The PDK used here is IHP SG13G2 with a modified .lib file: the timing, capacitance and power values were changed, while the .lef, .gds and wire RC files are unchanged. All results below are for the modified .lib, and differ from what the original PDK gives.

===== src/rtl/vga_timing_gen.sv =====
// vga_timing_gen: VGA raster timing (hsync/vsync/video_on/x/y/strobes) gated by a settled PLL lock.
// Outputs are registered from the internal counters and forced to idle levels outside RUN.
module vga_timing_gen #(
    parameter int   H_ACTIVE  = 640,
    parameter int   H_FP      = 16,
    parameter int   H_SYNC    = 96,
    parameter int   H_BP      = 48,
    parameter int   V_ACTIVE  = 480,
    parameter int   V_FP      = 10,
    parameter int   V_SYNC    = 2,
    parameter int   V_BP      = 33,
    parameter logic SYNC_POL  = 1'b0,
    parameter int   LOCK_WAIT = 1024,
    parameter int   CNT_W     = 10
) (
    input  logic             clk,
    input  logic             reset_n,
    input  logic             pll_locked,
    output logic             hsync,
    output logic             vsync,
    output logic             video_on,
    output logic [CNT_W-1:0] x,
    output logic [CNT_W-1:0] y,
    output logic             line_start,
    output logic             frame_start,
    output logic             running
);
    localparam int H_TOTAL = H_ACTIVE + H_FP + H_SYNC + H_BP;
    localparam int V_TOTAL = V_ACTIVE + V_FP + V_SYNC + V_BP;
    localparam int SET_W   = $clog2(LOCK_WAIT + 1);

    localparam logic [CNT_W-1:0] H_LAST = CNT_W'(H_TOTAL - 1);
    localparam logic [CNT_W-1:0] V_LAST = CNT_W'(V_TOTAL - 1);
    localparam logic [CNT_W-1:0] H_VIS  = CNT_W'(H_ACTIVE);
    localparam logic [CNT_W-1:0] V_VIS  = CNT_W'(V_ACTIVE);
    localparam logic [CNT_W-1:0] HS_LO  = CNT_W'(H_ACTIVE + H_FP);
    localparam logic [CNT_W-1:0] HS_HI  = CNT_W'(H_ACTIVE + H_FP + H_SYNC - 1);
    localparam logic [CNT_W-1:0] VS_LO  = CNT_W'(V_ACTIVE + V_FP);
    localparam logic [CNT_W-1:0] VS_HI  = CNT_W'(V_ACTIVE + V_FP + V_SYNC - 1);
    localparam logic [SET_W-1:0] SET_LAST = SET_W'(LOCK_WAIT - 1);

    localparam logic [1:0] WAIT_LOCK = 2'd0;
    localparam logic [1:0] SETTLE    = 2'd1;
    localparam logic [1:0] RUN       = 2'd2;

    logic             lock_m, lock_s;
    logic [1:0]       state, state_nx;
    logic [SET_W-1:0] settle_cnt;
    logic [CNT_W-1:0] h_cnt, v_cnt;
    logic             active, h_wrap, v_wrap;

    // Gating with lock_s makes the edge that sees lock loss already produce idle outputs.
    assign active = (state == RUN) && lock_s;
    assign h_wrap = h_cnt == H_LAST;
    assign v_wrap = v_cnt == V_LAST;

    always_ff @(posedge clk or negedge reset_n) begin
        if (!reset_n) begin
            lock_m <= 1'b0;
            lock_s <= 1'b0;
        end else begin
            lock_m <= pll_locked;
            lock_s <= lock_m;
        end
    end

    always_comb begin
        state_nx = state;
        case (state)
            WAIT_LOCK: state_nx = lock_s ? SETTLE : WAIT_LOCK;
            SETTLE:    state_nx = !lock_s ? WAIT_LOCK : (settle_cnt == SET_LAST) ? RUN : SETTLE;
            RUN:       state_nx = lock_s ? RUN : WAIT_LOCK;
            default:   state_nx = WAIT_LOCK;
        endcase
    end

    always_ff @(posedge clk or negedge reset_n) begin
        if (!reset_n) begin
            state      <= WAIT_LOCK;
            settle_cnt <= '0;
        end else begin
            state      <= state_nx;
            settle_cnt <= (state == SETTLE && lock_s && settle_cnt != SET_LAST) ? settle_cnt + 1'b1 : '0;
        end
    end

    always_ff @(posedge clk or negedge reset_n) begin
        if (!reset_n) begin
            h_cnt <= '0;
            v_cnt <= '0;
        end else if (active) begin
            h_cnt <= h_wrap ? '0 : h_cnt + 1'b1;
            v_cnt <= !h_wrap ? v_cnt : v_wrap ? '0 : v_cnt + 1'b1;
        end else begin
            h_cnt <= '0;
            v_cnt <= '0;
        end
    end

    always_ff @(posedge clk or negedge reset_n) begin
        if (!reset_n) begin
            hsync       <= ~SYNC_POL;
            vsync       <= ~SYNC_POL;
            video_on    <= 1'b0;
            x           <= '0;
            y           <= '0;
            line_start  <= 1'b0;
            frame_start <= 1'b0;
            running     <= 1'b0;
        end else if (active) begin
            hsync       <= (h_cnt >= HS_LO && h_cnt <= HS_HI) ? SYNC_POL : ~SYNC_POL;
            vsync       <= (v_cnt >= VS_LO && v_cnt <= VS_HI) ? SYNC_POL : ~SYNC_POL;
            video_on    <= (h_cnt < H_VIS) && (v_cnt < V_VIS);
            x           <= h_cnt;
            y           <= v_cnt;
            line_start  <= h_cnt == '0;
            frame_start <= (h_cnt == '0) && (v_cnt == '0);
            running     <= 1'b1;
        end else begin
            hsync       <= ~SYNC_POL;
            vsync       <= ~SYNC_POL;
            video_on    <= 1'b0;
            x           <= '0;
            y           <= '0;
            line_start  <= 1'b0;
            frame_start <= 1'b0;
            running     <= 1'b0;
        end
    end
endmodule


===== config.mk =====
export PLATFORM = ihp-sg13g2
export DESIGN_NAME = vga_timing_gen
export DESIGN_NICKNAME = d
export VERILOG_FILES = /design/src/rtl/vga_timing_gen.sv
export SDC_FILE = /design/constraint.sdc
export NUM_CORES = 1
export LEC_CHECK = 0
export BUFFER_PORTS_ARGS = -buffer_cell sg13g2_buf_2
export CAP_MARGIN = 20
export CORE_UTILIZATION = 39
export CTS_CLUSTER_SIZE = 7
export DETAILED_ROUTE_END_ITERATION = 8
export LIB_FILES = /design/modified/sg13g2_stdcell_typ_1p20V_25C.lib
export SYNTH_ARGS = -nofsm -noshare
export SYNTH_HDL_FRONTEND = slang
export SYNTH_SLANG_ARGS = --single-unit

===== constraint.sdc =====
create_clock -name clk -period 1.6 [get_ports clk]
set_clock_uncertainty 0.05 [all_clocks]
set_input_delay 0.08 -clock clk [delete_from_list [all_inputs] [get_ports clk]]
set_output_delay 0.08 -clock clk [all_outputs]
set_load 0.01 [all_outputs]

===== ihp-sg13g2_excerpts/config.mk =====
# Excerpt of ihp-sg13g2/config.mk
# A value set with ?= is a default, which the design's own settings replace.
export DONT_USE_CELLS += \
sg13g2_lgcp_1 \
sg13g2_sighold \
sg13g2_slgcp_1 \
sg13g2_dfrbp_2
export IO_PLACER_V ?= Metal2
export IO_PLACER_H ?= Metal3
export MIN_ROUTING_LAYER    ?= Metal2
export MAX_ROUTING_LAYER    ?= Metal5

===== ihp-sg13g2_excerpts/tech.lef =====
# Excerpt of ihp-sg13g2/lef/sg13g2_tech.lef
LAYER Metal2
  TYPE ROUTING ;
  DIRECTION VERTICAL ;
  PITCH 0.48 ;
  WIDTH 0.20 ;
END Metal2
LAYER Metal3
  TYPE ROUTING ;
  DIRECTION HORIZONTAL ;
  PITCH 0.42 ;
  WIDTH 0.20 ;
END Metal3
LAYER Metal4
  TYPE ROUTING ;
  DIRECTION VERTICAL ;
  PITCH 0.48 ;
  WIDTH 0.20 ;
END Metal4
LAYER Metal5
  TYPE ROUTING ;
  DIRECTION HORIZONTAL ;
  PITCH 0.42 ;
  WIDTH 0.20 ;
END Metal5
# Excerpt of ihp-sg13g2/lef/sg13g2_stdcell.lef
SITE CoreSite
  CLASS CORE ;
  SIZE 0.48 BY 3.78 ;
END CoreSite

===== ihp-sg13g2_excerpts/setRC.tcl =====
# Excerpt of ihp-sg13g2/setRC.tcl
# kohm/um and pF/um, for estimates until the routed wires are extracted.
set_layer_rc -layer Metal2 -resistance 2.53519E-03 -capacitance 1.69121E-04
set_layer_rc -layer Metal3 -resistance 1.54329E-03 -capacitance 1.82832E-04
set_layer_rc -layer Metal4 -resistance 6.31424E-04 -capacitance 1.66454E-04
set_layer_rc -layer Metal5 -resistance 6.84051E-04 -capacitance 8.57431E-05
set_wire_rc -signal -resistance 2.07259E-03 -capacitance 1.73072E-04
set_wire_rc -clock -resistance 2.48603E-03 -capacitance 1.44812E-04

===== ihp-sg13g2_excerpts/modified/cells.lib =====
/* modified .lib: these are not the original PDK's values */
/* An excerpt, not the whole library; the values are the modified ones that the flow read. Cells:
   for some kinds of gate, the type with the most total area after synthesis of the first run. Some
   cells of the worst setup path after layout of the first run are included. Some of that path's
   arcs have their delay table, with only the index points near the path's slews and loads. Further
   tables are examples, with their first few index points only. Everything else is left out. */
/* /design/modified/sg13g2_stdcell_typ_1p20V_25C.lib (modified) */
library (sg13g2_stdcell_typ_1p20V_25C) {
  delay_model : table_lookup;
  capacitive_load_unit (1,pf);
  leakage_power_unit : "1pW";
  time_unit : "1ns";
  voltage_unit : "1V";
  nom_voltage : 1.2;
  power_lut_template (POWER_7x7ds1) {
    variable_1 : input_transition_time;
    variable_2 : total_output_net_capacitance;
  }
  lu_table_template (TIMING_DELAY_7x7ds1) {
    variable_1 : input_net_transition;
    variable_2 : total_output_net_capacitance;
  }
  power_lut_template (passive_POWER_7x1ds1) {
    variable_1 : input_transition_time;
  }
  cell (sg13g2_a21oi_1) {
    area : 9.072;
    cell_leakage_power : 136.228;
    pin (Y) {
      direction : "output";
      function : "!((A1*A2)+B1)";
      max_capacitance : 0.3;
      timing () {
        related_pin : "A1";
        timing_sense : negative_unate;
        timing_type : combinational;
        cell_fall (TIMING_DELAY_7x7ds1) {
          index_1 ("0.0186, 0.0966, 0.174");
          index_2 ("0.001, 0.0234, 0.039");
          values ( \
            "0.0619949, 0.210815, 0.311336", \
            "0.107753, 0.276771, 0.378199", \
            "0.13638, 0.334781, 0.441851" \
          );
        }
      }
    }
    pin (A1) {
      direction : "input";
      capacitance : 0.00213988;
    }
    pin (A2) {
      direction : "input";
      capacitance : 0.00216514;
    }
    pin (B1) {
      direction : "input";
      capacitance : 0.00204359;
    }
  }
  cell (sg13g2_and2_1) {
    area : 9.072;
    cell_leakage_power : 194.03;
    pin (X) {
      direction : "output";
      function : "(A*B)";
      max_capacitance : 0.3;
      internal_power () {
        related_pin : "B";
        rise_power (POWER_7x7ds1) {
          index_1 ("0.0186, 0.0966, 0.174");
          index_2 ("0.001, 0.0234, 0.039");
          values ( \
            "0.00675434, 0.00710222, 0.00710425", \
            "0.00654124, 0.00685266, 0.00693592", \
            "0.00650242, 0.00676201, 0.00679206" \
          );
        }
      }
    }
    pin (A) {
      direction : "input";
      capacitance : 0.00211032;
    }
    pin (B) {
      direction : "input";
      capacitance : 0.00210498;
    }
  }
  cell (sg13g2_and4_1) {
    area : 14.5152;
    pin (X) {
      direction : "output";
      function : "(A*B*C*D)";
      max_capacitance : 0.3;
      timing () {
        related_pin : "B";
        timing_sense : positive_unate;
        timing_type : combinational;
        cell_rise (TIMING_DELAY_7x7ds1) {
          index_1 ("0.0186, 0.0966, 0.174");
          index_2 ("0.001, 0.0234");
          values ( \
            "0.118652, 0.196041", \
            "0.146053, 0.223707", \
            "0.167921, 0.246934" \
          );
        }
      }
    }
    pin (A) {
      direction : "input";
      capacitance : 0.00196691;
    }
    pin (B) {
      direction : "input";
      capacitance : 0.00207151;
    }
    pin (C) {
      direction : "input";
      capacitance : 0.00206769;
    }
    pin (D) {
      direction : "input";
      capacitance : 0.00207429;
    }
  }
  cell (sg13g2_buf_1) {
    area : 7.2576;
    cell_leakage_power : 164.372;
    pin (X) {
      direction : "output";
      function : "A";
      max_capacitance : 0.3;
    }
    pin (A) {
      direction : "input";
      capacitance : 0.00201442;
    }
  }
  cell (sg13g2_buf_2) {
    area : 9.072;
    pin (X) {
      direction : "output";
      function : "A";
      max_capacitance : 0.6;
      timing () {
        related_pin : "A";
        timing_sense : positive_unate;
        timing_type : combinational;
        cell_rise (TIMING_DELAY_7x7ds1) {
          index_1 ("0.0186, 0.0966");
          index_2 ("0.001, 0.0468");
          values ( \
            "0.0846631, 0.190565", \
            "0.141198, 0.248732" \
          );
        }
      }
    }
    pin (A) {
      direction : "input";
      capacitance : 0.00233114;
    }
  }
  cell (sg13g2_dfrbpq_1) {
    area : 48.9888;
    cell_leakage_power : 985.296;
    pin (Q) {
      direction : "output";
      function : "IQ";
      max_capacitance : 0.3;
      timing () {
        related_pin : "CLK";
        timing_sense : non_unate;
        timing_type : rising_edge;
        cell_rise (TIMING_DELAY_7x7ds1) {
          index_1 ("0.0186, 0.0966");
          index_2 ("0.001, 0.0234, 0.039");
          values ( \
            "0.17038, 0.241496, 0.28871", \
            "0.211332, 0.283075, 0.330416" \
          );
        }
      }
    }
    pin (CLK) {
      direction : "input";
      capacitance : 0.00216035;
      internal_power () {
        rise_power (passive_POWER_7x1ds1) {
          index_1 ("0.0186, 0.0966");
          values ( \
            "0.00872697, 0.0084218" \
          );
        }
      }
    }
    pin (D) {
      direction : "input";
      capacitance : 0.0011073;
    }
    pin (RESET_B) {
      direction : "input";
      capacitance : 0.00396759;
    }
    ff (IQ,IQN) {
      clear : "RESET_B'";
      clocked_on : "CLK";
      next_state : "D";
    }
  }
  cell (sg13g2_inv_1) {
    area : 5.4432;
    cell_leakage_power : 82.5342;
    pin (Y) {
      direction : "output";
      function : "!(A)";
      max_capacitance : 0.3;
      timing () {
        related_pin : "A";
        timing_sense : negative_unate;
        timing_type : combinational;
        cell_rise (TIMING_DELAY_7x7ds1) {
          index_1 ("0.0186, 0.0966, 0.174");
          index_2 ("0.001, 0.0234");
          values ( \
            "0.0203591, 0.0840479", \
            "0.0394351, 0.126105", \
            "0.0489647, 0.15942" \
          );
        }
      }
    }
    pin (A) {
      direction : "input";
      capacitance : 0.00263805;
    }
  }
  cell (sg13g2_mux2_1) {
    area : 18.144;
    cell_leakage_power : 453.264;
    pin (X) {
      direction : "output";
      function : "(!S*A0)+(S*A1)";
      max_capacitance : 0.3;
      timing () {
        related_pin : "A0";
        timing_sense : positive_unate;
        timing_type : combinational;
        cell_rise (TIMING_DELAY_7x7ds1) {
          index_1 ("0.0186, 0.0966, 0.174");
          index_2 ("0.001, 0.0234, 0.039");
          values ( \
            "0.0909821, 0.172309, 0.223429", \
            "0.13188, 0.213591, 0.264821", \
            "0.159711, 0.24245, 0.293845" \
          );
        }
      }
    }
    pin (A0) {
      direction : "input";
      capacitance : 0.00280836;
    }
    pin (A1) {
      direction : "input";
      capacitance : 0.00291346;
    }
    pin (S) {
      direction : "input";
      capacitance : 0.00510081;
    }
  }
  cell (sg13g2_nand3_1) {
    area : 9.072;
    cell_leakage_power : 210.987;
    pin (Y) {
      direction : "output";
      function : "!(A*B*C)";
      max_capacitance : 0.3;
    }
    pin (A) {
      direction : "input";
      capacitance : 0.00308135;
    }
    pin (B) {
      direction : "input";
      capacitance : 0.00322015;
    }
    pin (C) {
      direction : "input";
      capacitance : 0.00318771;
    }
  }
  cell (sg13g2_nand4_1) {
    area : 10.8864;
    pin (Y) {
      direction : "output";
      function : "!(A*B*C*D)";
      max_capacitance : 0.3;
      timing () {
        related_pin : "C";
        timing_sense : negative_unate;
        timing_type : combinational;
        cell_fall (TIMING_DELAY_7x7ds1) {
          index_1 ("0.0186, 0.0966, 0.174");
          index_2 ("0.001, 0.0234");
          values ( \
            "0.116409, 0.377958", \
            "0.154115, 0.42204", \
            "0.180462, 0.46036" \
          );
        }
      }
    }
    pin (A) {
      direction : "input";
      capacitance : 0.003072;
    }
    pin (B) {
      direction : "input";
      capacitance : 0.00322106;
    }
    pin (C) {
      direction : "input";
      capacitance : 0.0032411;
    }
    pin (D) {
      direction : "input";
      capacitance : 0.00320929;
    }
  }
  cell (sg13g2_nor2_1) {
    area : 7.2576;
    cell_leakage_power : 153.408;
    pin (Y) {
      direction : "output";
      function : "!(A+B)";
      max_capacitance : 0.3;
      timing () {
        related_pin : "A";
        timing_sense : negative_unate;
        timing_type : combinational;
        cell_rise (TIMING_DELAY_7x7ds1) {
          index_1 ("0.0186, 0.0966");
          index_2 ("0.001, 0.0234, 0.039");
          values ( \
            "0.0520154, 0.214417, 0.325743", \
            "0.0813571, 0.25301, 0.36471" \
          );
        }
      }
      internal_power () {
        related_pin : "B";
        rise_power (POWER_7x7ds1) {
          index_1 ("0.0186, 0.0966");
          index_2 ("0.001, 0.0234, 0.039");
          values ( \
            "0.00251203, 0.00298187, 0.00298469", \
            "0.00241821, 0.00269703, 0.00273697" \
          );
        }
      }
    }
    pin (A) {
      direction : "input";
      capacitance : 0.0026758;
    }
    pin (B) {
      direction : "input";
      capacitance : 0.00256877;
    }
  }
  cell (sg13g2_o21ai_1) {
    area : 9.072;
    cell_leakage_power : 276.075;
    pin (Y) {
      direction : "output";
      function : "!((A1+A2)*B1)";
      max_capacitance : 0.3;
      timing () {
        related_pin : "A2";
        timing_sense : negative_unate;
        timing_type : combinational;
        cell_rise (TIMING_DELAY_7x7ds1) {
          index_1 ("0.0186, 0.0966, 0.174");
          index_2 ("0.001, 0.0234");
          values ( \
            "0.0520506, 0.192564", \
            "0.0782287, 0.224273", \
            "0.0966024, 0.255248" \
          );
        }
      }
    }
    pin (A1) {
      direction : "input";
      capacitance : 0.00360756;
    }
    pin (A2) {
      direction : "input";
      capacitance : 0.00357444;
    }
    pin (B1) {
      direction : "input";
      capacitance : 0.0034343;
    }
  }
  cell (sg13g2_or3_1) {
    area : 12.7008;
    cell_leakage_power : 207.269;
    pin (X) {
      direction : "output";
      function : "(A+B+C)";
      max_capacitance : 0.3;
      timing () {
        related_pin : "A";
        timing_sense : positive_unate;
        timing_type : combinational;
        cell_rise (TIMING_DELAY_7x7ds1) {
          index_1 ("0.0186, 0.0966");
          index_2 ("0.001, 0.0234, 0.039");
          values ( \
            "0.0768221, 0.157314, 0.209329", \
            "0.125476, 0.206438, 0.258405" \
          );
        }
      }
    }
    pin (A) {
      direction : "input";
      capacitance : 0.00238669;
    }
    pin (B) {
      direction : "input";
      capacitance : 0.00232542;
    }
    pin (C) {
      direction : "input";
      capacitance : 0.00221083;
    }
  }
  cell (sg13g2_xor2_1) {
    area : 14.5152;
    cell_leakage_power : 306.796;
    pin (X) {
      direction : "output";
      function : "(A^B)";
      max_capacitance : 0.3;
      timing () {
        related_pin : "A";
        timing_sense : non_unate;
        timing_type : combinational;
        cell_rise (TIMING_DELAY_7x7ds1) {
          index_1 ("0.0186, 0.0966");
          index_2 ("0.001, 0.0234, 0.039");
          values ( \
            "0.0763441, 0.247867, 0.365343", \
            "0.113541, 0.290897, 0.408755" \
          );
        }
      }
    }
    pin (A) {
      direction : "input";
      capacitance : 0.00499838;
    }
    pin (B) {
      direction : "input";
      capacitance : 0.00446798;
    }
  }
}

# results with the modified .lib
## Cells and area after synthesis of the first run, for the excerpt's cell types

Cells by type:

| library cell | number | area (µm²) |
|---|---|---|
| dfrbpq_1 | 61 | 2988.3 |
| nor2_1 | 33 | 239.5 |
| and2_1 | 18 | 163.3 |
| xor2_1 | 9 | 130.6 |
| nand3_1 | 10 | 90.7 |
| nand4_1 | 8 | 87.1 |
| inv_1 | 15 | 81.6 |
| a21oi_1 | 8 | 72.6 |
| mux2_1 | 4 | 72.6 |
| o21ai_1 | 8 | 72.6 |
| and4_1 | 4 | 58.1 |
| buf_1 | 4 | 29.0 |
| or3_1 | 2 | 25.4 |
| buf_2 | 2 | 18.1 |
| types not in the excerpt (16) | 53 | 602.3 |
| total | 239 | 4731.9 |

## Slew, load and delay along the final worst setup path of the first run

Loads are pin plus wire capacitance. Wire resistance can move a delay away from a plain table lookup.

- Path kind: register to register
- Clock arrival at the launching flip-flop: 0.4943 ns

Arc by arc:

| library cell | timing arc | edges | wire delay to the input (ns) | input transition (ns) | fanout | output load (pF) | cell delay (ns) | output arrival (ns) |
|---|---|---|---|---|---|---|---|---|
| dfrbpq_1 | CLK -> Q | rise -> rise | 0.0000 | 0.0486 | 2 | 0.0118 | 0.2205 | 0.7148 |
| buf_2 | A -> X | rise -> rise | 0.0001 | 0.0621 | 5 | 0.0275 | 0.1779 | 0.8928 |
| and4_1 | B -> X | rise -> rise | 0.0001 | 0.0999 | 4 | 0.0232 | 0.2238 | 1.1167 |
| nand4_1 | C -> Y | rise -> fall | 0.0004 | 0.1054 | 3 | 0.0146 | 0.3204 | 1.4375 |
| buf_1 | A -> X | fall -> fall | 0.0002 | 0.2938 | 1 | 0.0050 | 0.2075 | 1.6452 |
| o21ai_1 | A2 -> Y | fall -> rise | 0.0000 | 0.0524 | 1 | 0.0037 | 0.0804 | 1.7256 |
| a21oi_1 | A1 -> Y | rise -> fall | 0.0000 | 0.0685 | 1 | 0.0016 | 0.0958 | 1.8215 |

- Arrival: 1.8215 ns
- Data required time: 1.9099 ns
- Setup slack: 0.0884 ns

# results with the modified .lib
==> flow_metrics.env, run 1 <==
export IMPL_status="finished, violations left"
export IMPL_failed_checks="max-fanout violations"
export IMPL_die_h_um=145
export IMPL_end_kind="flop"
export IMPL_ys_warn_count=1
export IMPL_taps=0
export IMPL_grt_max_degree=17
export IMPL_ant_nets=0
export IMPL_grt_pass1_vias=1872
export IMPL_worstPathMaxFanout=5
export IMPL_insertion_delay_ps=500
export IMPL_worstHoldPathType="flop to flop"
export IMPL_nFillCells=663
export IMPL_worst_pin_slew_ps=365
export IMPL_mostFrequentLayoutCells="dfrbpq_1 (60), buf_2 (34), nor2_1 (33), buf_1 (31), buf_8 (19)"
export IMPL_vias_per_cell=5.68
export IMPL_io_buffer_count=28
export IMPL_fin_crit_sh_pct=94.5
export IMPL_clkSlewWorstSetupHoldPaths_ps=50
export IMPL_comb_power_share_pct=1.3
export IMPL_final_nets=319
export IMPL_start_util_pct=40.9
export IMPL_layout_drive_gt1_share_pct=18.9
export IMPL_io_pins=29
export IMPL_synthFlopType="dfrbpq_1"
export IMPL_fmax_mhz=662
export IMPL_swShare_pct=15.0
export IMPL_postPlaceCellArea_sq_um=5180
export IMPL_cts_root_buf="buf_4"
export IMPL_post_drt_wl_per_cell_um=22.9
export IMPL_grt_overflow=0
export IMPL_reg2reg_from="h_cnt[2]"
export IMPL_antenna_found_initial=0
export IMPL_synth_cell_types=30
export IMPL_grt_usage_pct=5.02
export IMPL_synth_nets=242
export IMPL_cts_tree="built"
export IMPL_crit_path_start_kind="flop"
export IMPL_cp_arrival_ps=1820
export IMPL_slew_headroom_pct=85.4
export IMPL_clock_power_share_pct=33.8
export IMPL_syn_area_per_cell_sq_um=19.8
export IMPL_gp_congestion=0.490
export IMPL_finish_instance_area_sq_um=5670
export IMPL_crit_required_ps=1910
export IMPL_cts_sinks=61
export IMPL_core_area_sq_um=11600
export IMPL_drc_errors=0
export IMPL_diodes=0
export IMPL_criticalPathCategory="flop to flop"
export IMPL_drtIter0Drc=96
export IMPL_p_sw_uw=374
export IMPL_cellLeakagePower_uw=0.571
export IMPL_peakVddDrop_uv=5000
export IMPL_numCtsBuffers=17
export IMPL_syn2layout_area_growth_pct=19.9
export IMPL_finalSetupTns_ps=0
export IMPL_routed_wl_um=7260
export IMPL_core_rowCount=28
export IMPL_ys_seq_elements=61
export IMPL_hpwlAfterDp_um=5420
export IMPL_dieArea_sq_um=21100
export IMPL_drv_fanout=1
export IMPL_clockBufferDepth=2
export IMPL_grt_pass1_wl_um=11800
export IMPL_hp_start="lock_m"
export IMPL_cap_viol_max_count=0
export IMPL_pwr_share_seq_pct=64.9
export IMPL_hold_viol=0
export IMPL_dr_total_vias=1801
export IMPL_cts_htree_levels=4
export IMPL_power_density_nw_per_um2=441
export IMPL_dr_pass1_iters=4
export IMPL_startpoint="h_cnt[2]"
export IMPL_synthesis_area_sq_um=4730
export IMPL_fp_dieW_um=145
export IMPL_ys_seq_area_share_pct=63.2
export IMPL_setup_viol=0
export IMPL_holdWs_ps=187
export IMPL_layout_commonest_cell="dfrbpq_1"
export IMPL_min_period_ps=1510
export IMPL_drv_slew=0
export IMPL_internal_power_uw=2130
export IMPL_synth_cells=239
sequential cells by signal (all words and copies together) (netlist names):
signal,count
settle_cnt,11
state,2
video_on,1
h_cnt,10
running,1
hsync,1
x,10
frame_start,1
lock_s,1
vsync,1
lock_m,1
y,10
line_start,1
v_cnt,10
cells in the mapped netlist (3+ instances only):
cell      number  area, sq um
dfrbpq_1      61         2990
and2_1        18          163
nor3_1         7         63.5
xor2_1         9          131
nor4_1         4         43.5
nand4_1        8         87.1
nor2b_1        3         27.2
nor3_2         3         49.0
and4_1         4         58.1
buf_1          4         29.0
a21oi_1        8         72.6
xnor2_1        8          116
nand2_1       12         87.1
inv_1         15         81.6
nor2_1        33          240
mux2_1         4         72.6
nand3b_1       5         63.5
nand3_1       10         90.7
o21ai_1        8         72.6
power by group through the flow:
stage | clock network, uW | registers (uW) | logic, uW
after floorplan | 0 | 1650 | 5.09
after global placement | 0 | 1650 | 29.9
after detailed placement | 0 | 1650 | 30.7
after CTS | 867 | 1620 | 32.7
after global routing | 938 | 1620 | 36.4
final | 845 | 1630 | 31.8
worst max-delay path: stages (launching register included):
cell and delay [ps]:
dfrbpq_1 220, buf_2 180, and4_1 220, nand4_1 320, buf_1 210, o21ai_1 80, a21oi_1 100
routing by layer:
metal   global-route usage, %  routed length (um)
Metal2                   12.9                4040
Metal3                   7.79                3120
Metal4                      0                  94
Metal5                      0                   0
kinds of logic (layout without fill, tap and decap cells):
family / count (synthesis) / in the layout / share of synthesized area, %
mux: 4 / 4 / 1.53
buf+inv: 24 / 102 / 3.83
flops: 61 / 61 / 63.2
simple gates: 115 / 115 / 22.7
compound gates: 18 / 18 / 3.57
xor+xnor: 17 / 17 / 5.21
final timing paths:
path	end	slack (ps)	cells past startpoint
min in group asynchronous	v_cnt[4]	500	3
worst min register to register	lock_s	190	0
max in group asynchronous	settle_cnt[8]	620	4
worst max register to register	h_cnt[9]	90	6
worst min-delay path	lock_s	190	0
worst max-delay path	h_cnt[9]	90	6
metrics by stage:
stage	std cells	total power, uW	util [%]	setup slack, ps
after CTS	314	2520	48.6	68.3
after global routing	317	2600	49.0	-8.05
final	317	2500	49.0	88.4
after detailed placement	292	1680	44.7	84.5
after floorplan	239	1660	-	141
after global placement	292	1680	44.7	97.0
cell type report:
cell class	count	area, sq um	share of cell area [%]
inverters	15	81.6	1.44
repair buffers	67	610	10.7
flip-flops and latches	61	2990	52.7
multi-input cells	154	1570	27.7
clock buffers	20	419	7.39
what timing repair did:
item | CTS | global route
setup buffers | 0 | 3
resized for setup | 0 | 5
hold endpoints to repair | 8 | 0
setup endpoints to repair | 0 | 4
hold buffers | 2 | 0
No activity file was read; power rests on OpenSTA's default activity.
==> run 2: changes to the inputs <==
==> constraint.sdc (replaced) <==
create_clock -name clk -period 1.8 [get_ports clk]
set_clock_uncertainty 0.05 [all_clocks]
set_input_delay 0.36 -clock clk [delete_from_list [all_inputs] [get_ports clk]]
set_output_delay 0.36 -clock clk [all_outputs]
set_load 0.01 [all_outputs]
# results with the modified .lib
==> run 2 against run 1 <==
Against the previous run: the run still ends with max-fanout violations unresolved; via count fell by 0.17%; utilization fell by 1.3 points; first-iteration DRC count fell by 9.4%; sequential cell count did not move; combinational power fell by 17%; clock power fell by 9.8%; power fell by 11%; register-to-register slack improved by 60 ps; die area did not move; clock-buffer cell count did not move; cell area fell by 2.8%.
==> flow_metrics.env, run 2 (synthesized netlist as in run 1, its figures left out) <==
export IMPL_status="finished, violations left"
export IMPL_failed_checks="max-fanout violations"
export IMPL_vias_per_cell=5.93
export IMPL_cap_viol_max_count=0
export IMPL_wl_metal4_um=77
export IMPL_fin_crit_sh_pct=91.7
export IMPL_pwr_share_seq_pct=64.7
export IMPL_clkSlewWorstSetupHoldPaths_ps=50
export IMPL_comb_power_share_pct=1.2
export IMPL_syn2layout_area_growth_pct=16.6
export IMPL_gp_congestion=0.487
export IMPL_cp_cell_sequence="nand4_1 > buf_1 > nor4_2 > nand4_1 > a22oi_1"
export IMPL_holdWs_ps=140
export IMPL_hpwlAfterDp_um=5280
export IMPL_power_density_nw_per_um2=405
export IMPL_cts_setup_buffers=0
export IMPL_drv_fanout=1
export IMPL_numCtsBuffers=17
export IMPL_grt_max_degree=17
export IMPL_routed_wl_um=7110
export IMPL_register_area_sq_um=2990
export IMPL_grt_pass1_vias=1839
export IMPL_peakVddDrop_uv=2620
export IMPL_grt_usage_pct=5.02
export IMPL_internal_power_uw=1890
export IMPL_core_rowCount=28
export IMPL_worstHoldPathType="input pin to asynchronous set/reset pin"
export IMPL_cp_arrival_ps=1950
export IMPL_cts_sinks=61
export IMPL_hold_viol=0
export IMPL_setup_ws_ps=150
export IMPL_place_ws_ps=123
export IMPL_layout_commonest_cell="dfrbpq_1"
export IMPL_drc_errors=0
export IMPL_post_drt_wl_per_cell_um=23.5
export IMPL_largest_register_ffs=11
export IMPL_wl_metal3_um=3020
export IMPL_final_nets=305
export IMPL_core_area_sq_um=11600
export IMPL_clock_power_share_pct=34.1
export IMPL_critPathSlowestCell="dfrbpq_1"
export IMPL_p_sw_uw=341
export IMPL_start_util_pct=40.9
export IMPL_clockBufferDepth=2
export IMPL_diodes=0
export IMPL_finalNonFillerCells=303
export IMPL_io_buffer_count=28
export IMPL_min_period_ps=1650
export IMPL_worstPathMaxFanout=7
export IMPL_crit_required_ps=2100
export IMPL_multi_input_area_sq_um=1560
export IMPL_dr_total_vias=1798
export IMPL_crit_top_cell="nand4_1"
export IMPL_mostFrequentLayoutCells="dfrbpq_1 (61), buf_2 (34), nor2_1 (33), buf_1 (20), and2_1 (18)"
export IMPL_cellLeakagePower_uw=0.573
export IMPL_fmax_mhz=606
export IMPL_largest_register="settle_cnt"
export IMPL_ant_nets=0
export IMPL_rsz0062_at_grt="no"
export IMPL_worst_pin_slew_ps=429
export IMPL_finalSetupTns_ps=0
export IMPL_drtIter0Drc=87
export IMPL_layout_drive_gt1_share_pct=18.5
export IMPL_slew_headroom_pct=82.9
export IMPL_criticalPathCategory="flop to flop"
export IMPL_antenna_found_initial=0
export IMPL_crit_path_start_kind="flop"
export IMPL_nFillCells=681
export IMPL_dieArea_sq_um=21100
export IMPL_insertion_delay_ps=510
export IMPL_post_cts_resized=0
export IMPL_die_h_um=145
export IMPL_dr_pass1_iters=4
export IMPL_post_route_util_pct=47.6
export IMPL_taps=0
export IMPL_grt_pass1_wl_um=11600
export IMPL_end_kind="flop"
export IMPL_critPathMaxStageDelay_ps=270
export IMPL_drt_metal2_wl_um=4020
export IMPL_cts_htree_levels=4
export IMPL_top_layer_used="Metal4"
export IMPL_drv_slew=0
export IMPL_fp_dieW_um=145
export IMPL_cts_root_buf="buf_4"
export IMPL_io_pins=29
export IMPL_grt_overflow=0
export IMPL_dp_cells=282
export IMPL_cts_tree="built"
export IMPL_swShare_pct=15.3
export IMPL_setup_viol=0
## run 2: changes by cell type in the layout (fill, tap and decap cells not counted)
cell / previous run / this run
dfrbpq_2: 1 / 0
dlygate4sd3_1: 2 / 1
buf_8: 19 / 17
dfrbpq_1: 60 / 61
nor4_2: 2 / 1
nor4_1: 3 / 4
buf_1: 31 / 20
## run 2: power groups by stage
stage / registers, uW / logic [uW] / clock network, uW
final: 1440 / 26.5 / 762
after global routing: 1440 / 30.4 / 841
after CTS: 1440 / 27.6 / 782
after detailed placement: 1470 / 26.6 / 0
after global placement: 1470 / 25.9 / 0
after floorplan: 1470 / 4.53 / 0
## run 2: final timing paths
kind | startpoint | to | slack [ps] | cells past startpoint
max in group asynchronous | reset_n | y[5] | 1040 | 3
min in group clk | lock_m | lock_s | 180 | 0
min | reset_n | v_cnt[0] | 140 | 1
max reg2reg | h_cnt[1] | v_cnt[3] | 150 | 5
max | h_cnt[1] | v_cnt[3] | 150 | 5
min reg2reg | lock_m | lock_s | 180 | 0
## run 2: area by class of cell
| type | count | area share [%] |
|---|---|---|
| sequential | 61 | 54.2 |
| clock buffer | 20 | 7.60 |
| inverter | 15 | 1.48 |
| timing repair buffer | 53 | 8.45 |
| multi-input combinational | 154 | 28.3 |
## run 2: per-stage QoR
| step | instance area, sq um | power (uW) |
|---|---|---|
| 2_1_floorplan | 4730 | 1470 |
| 3_3_place_gp | 5080 | 1490 |
| 3_5_place_dp | 5080 | 1490 |
| 4_1_cts | 5520 | 2250 |
| 5_1_grt | 5520 | 2310 |
| 6_report | 5520 | 2230 |
## run 2: layer usage
layer | vias to the layer above | track usage [%]
Metal5 | - | 0
Metal2 | 783 | 13.0
Metal1 | 982 | -
Metal3 | 33 | 7.72
Metal4 | 0 | 0
## run 2: worst max-delay path: cells and delay by family, from the launching register on
| family | cells | cell delay (ps) |
|---|---|---|
| buf+inv | 1 | 200 |
| flops | 1 | 270 |
| simple gates | 3 | 780 |
| compound gates | 1 | 190 |
## run 2: what timing repair did
action	in CTS	in global routing
hold endpoints to repair	1	0
hold buffers	1	0
endpoints found under the setup margin	0	2
==> run 3: changes to the inputs <==
- RECOVER_POWER: unset -> 25
# results with the modified .lib
==> run 3 against run 2 <==
Against the previous run: the flow still finishes with violations (max-fanout violations); clock-buffer cell count unchanged; cell area down 0.39%; die area unchanged; utilization down 0.19 points; first-iteration DRC count up 2.3%; combinational power down 6%; power about the same; via count down 0.78%; critical path type unchanged; largest power group unchanged.
==> flow_metrics.env, run 3 (synthesized netlist as in run 1, its figures left out) <==
export IMPL_power_density_nw_per_um2=406
export IMPL_fmax_mhz=602
export IMPL_antenna_found_initial=0
export IMPL_comb_power_share_pct=1.1
export IMPL_grt_max_degree=17
export IMPL_swShare_pct=15.3
export IMPL_grt_overflow=0
export IMPL_finalSetupTns_ps=0
export IMPL_failed_checks="max-fanout violations"
export IMPL_cts_htree_levels=4
export IMPL_grt_pass1_wl_um=11600
export IMPL_largest_register_ffs=11
export IMPL_crit_required_ps=2100
export IMPL_largest_register="settle_cnt"
export IMPL_gp_congestion=0.487
export IMPL_min_period_ps=1660
export IMPL_postPlaceCellArea_sq_um=5080
export IMPL_rsz0062_at_grt="no"
export IMPL_routed_wl_um=7120
export IMPL_post_drt_wl_per_cell_um=23.5
export IMPL_post_route_util_pct=47.4
export IMPL_crit_top_cell="nand4_1"
export IMPL_p_sw_uw=342
export IMPL_fin_crit_sh_pct=92.3
export IMPL_clockBufferDepth=2
export IMPL_hpwlAfterDp_um=5280
export IMPL_hold_viol=0
export IMPL_path_delay_family="simple AND/OR/NAND/NOR gates"
export IMPL_layout_drive_gt1_share_pct=17.2
export IMPL_nFillCells=684
export IMPL_cellLeakagePower_uw=0.573
export IMPL_cts_setup_buffers=0
export IMPL_cp_cell_sequence="nand4_1 > buf_1 > nor4_2 > nand4_1 > a22oi_1"
export IMPL_peakVddDrop_uv=2620
export IMPL_ant_nets=0
export IMPL_worstPathMaxFanout=7
export IMPL_status="finished, violations left"
export IMPL_io_pins=29
export IMPL_slew_headroom_pct=83.5
export IMPL_clock_power_share_pct=34.2
export IMPL_dieArea_sq_um=21100
export IMPL_critPathSlowestCell="dfrbpq_1"
export IMPL_diodes=0
export IMPL_mostFrequentLayoutCells="dfrbpq_1 (61), nor2_1 (33), buf_2 (31), buf_1 (24), and2_1 (18)"
export IMPL_io_buffer_count=28
export IMPL_internal_power_uw=1890
export IMPL_drv_fanout=1
export IMPL_setup_viol=0
export IMPL_clkSlewWorstSetupHoldPaths_ps=50
export IMPL_dr_pass1_iters=4
export IMPL_cts_root_buf="buf_4"
export IMPL_p_total_uw=2230
export IMPL_numCtsBuffers=17
export IMPL_cts_tree="built"
export IMPL_core_area_sq_um=11600
export IMPL_vias_per_cell=5.89
export IMPL_die_h_um=145
export IMPL_criticalPathCategory="flop to flop"
export IMPL_worstHoldPathType="flop to flop"
export IMPL_crit_path_start_kind="flop"
export IMPL_finalNonFillerCells=303
export IMPL_cap_viol_max_count=0
export IMPL_finish_instance_area_sq_um=5500
export IMPL_dp_cells=282
export IMPL_dr_total_vias=1784
export IMPL_grt_pass1_vias=1839
export IMPL_cp_arrival_ps=1960
export IMPL_final_nets=305
export IMPL_cp_buffers_inverters=1
export IMPL_drv_slew=0
export IMPL_drc_errors=0
export IMPL_cts_sinks=61
export IMPL_core_rowCount=28
export IMPL_taps=0
export IMPL_critPathMaxStageDelay_ps=270
export IMPL_pwr_share_seq_pct=64.7
export IMPL_layout_commonest_cell="dfrbpq_1"
export IMPL_fp_dieW_um=145
export IMPL_worst_pin_slew_ps=414
export IMPL_start_util_pct=40.9
export IMPL_insertion_delay_ps=510
export IMPL_drtIter0Drc=89
export IMPL_end_kind="flop"
export IMPL_syn2layout_area_growth_pct=16.1
export IMPL_grt_usage_pct=5.02
run 3: changes by cell type in the layout (fill, tap and decap cells not counted):
cell and delta:
buf_2 -3, buf_1 +4, buf_8 -1
run 3: layer usage:
metal	GRT usage, %	wire length (um)	vias to the layer above
Metal5	0	0	-
Metal2	13.0	4010	775
Metal4	0	92	0
Metal1	-	-	982
Metal3	7.72	3020	27
run 3: metrics by stage:
step,hold slack (ps),worst slack (ps)
floorplan,149,341
global placement,168,205
detailed placement,166,123
CTS,134,110
global route,192,13.5
finish,178,139
run 3: power groups by stage:
stage	Clock, uW	Sequential (uW)	Combinational, uW
after floorplan	0	1470	4.53
after global placement	0	1470	25.9
after detailed placement	0	1470	26.6
after CTS	782	1440	27.6
after global routing	841	1440	28.7
final	762	1440	24.9
run 3: final cells by class:
class / count / area [sq um] / area share, %
timing repair buffer: 53 / 445 / 8.09
sequential: 61 / 2990 / 54.4
inverter: 15 / 81.6 / 1.49
clock buffer: 20 / 419 / 7.63
multi-input combinational: 154 / 1560 / 28.4
run 3: what timing repair did:
| action | CTS | global route |
|---|---|---|
| setup endpoints to repair | 0 | 2 |
| hold buffers | 1 | 0 |
| resized for setup | 0 | 0 |
| endpoints found under the hold margin | 1 | 0 |
run 3: final timing paths:
| check | endpoint | cells after the start | slack (ps) | start |
|---|---|---|---|---|
| min reg2reg | lock_s | 0 | 180 | lock_m |
| max | v_cnt[3] | 5 | 140 | h_cnt[1] |
| max reg2reg | v_cnt[3] | 5 | 140 | h_cnt[1] |
| max in group asynchronous | hsync | 3 | 720 | reset_n |
| min | lock_s | 0 | 180 | lock_m |
| min in group asynchronous | v_cnt[0] | 1 | 230 | reset_n |
run 3: worst register-to-register path, stage by stage, from the launching register on:
cell      delay [ps]
dfrbpq_1         270
nand4_1          270
buf_1            200
nor4_2           270
nand4_1          250
a22oi_1          190
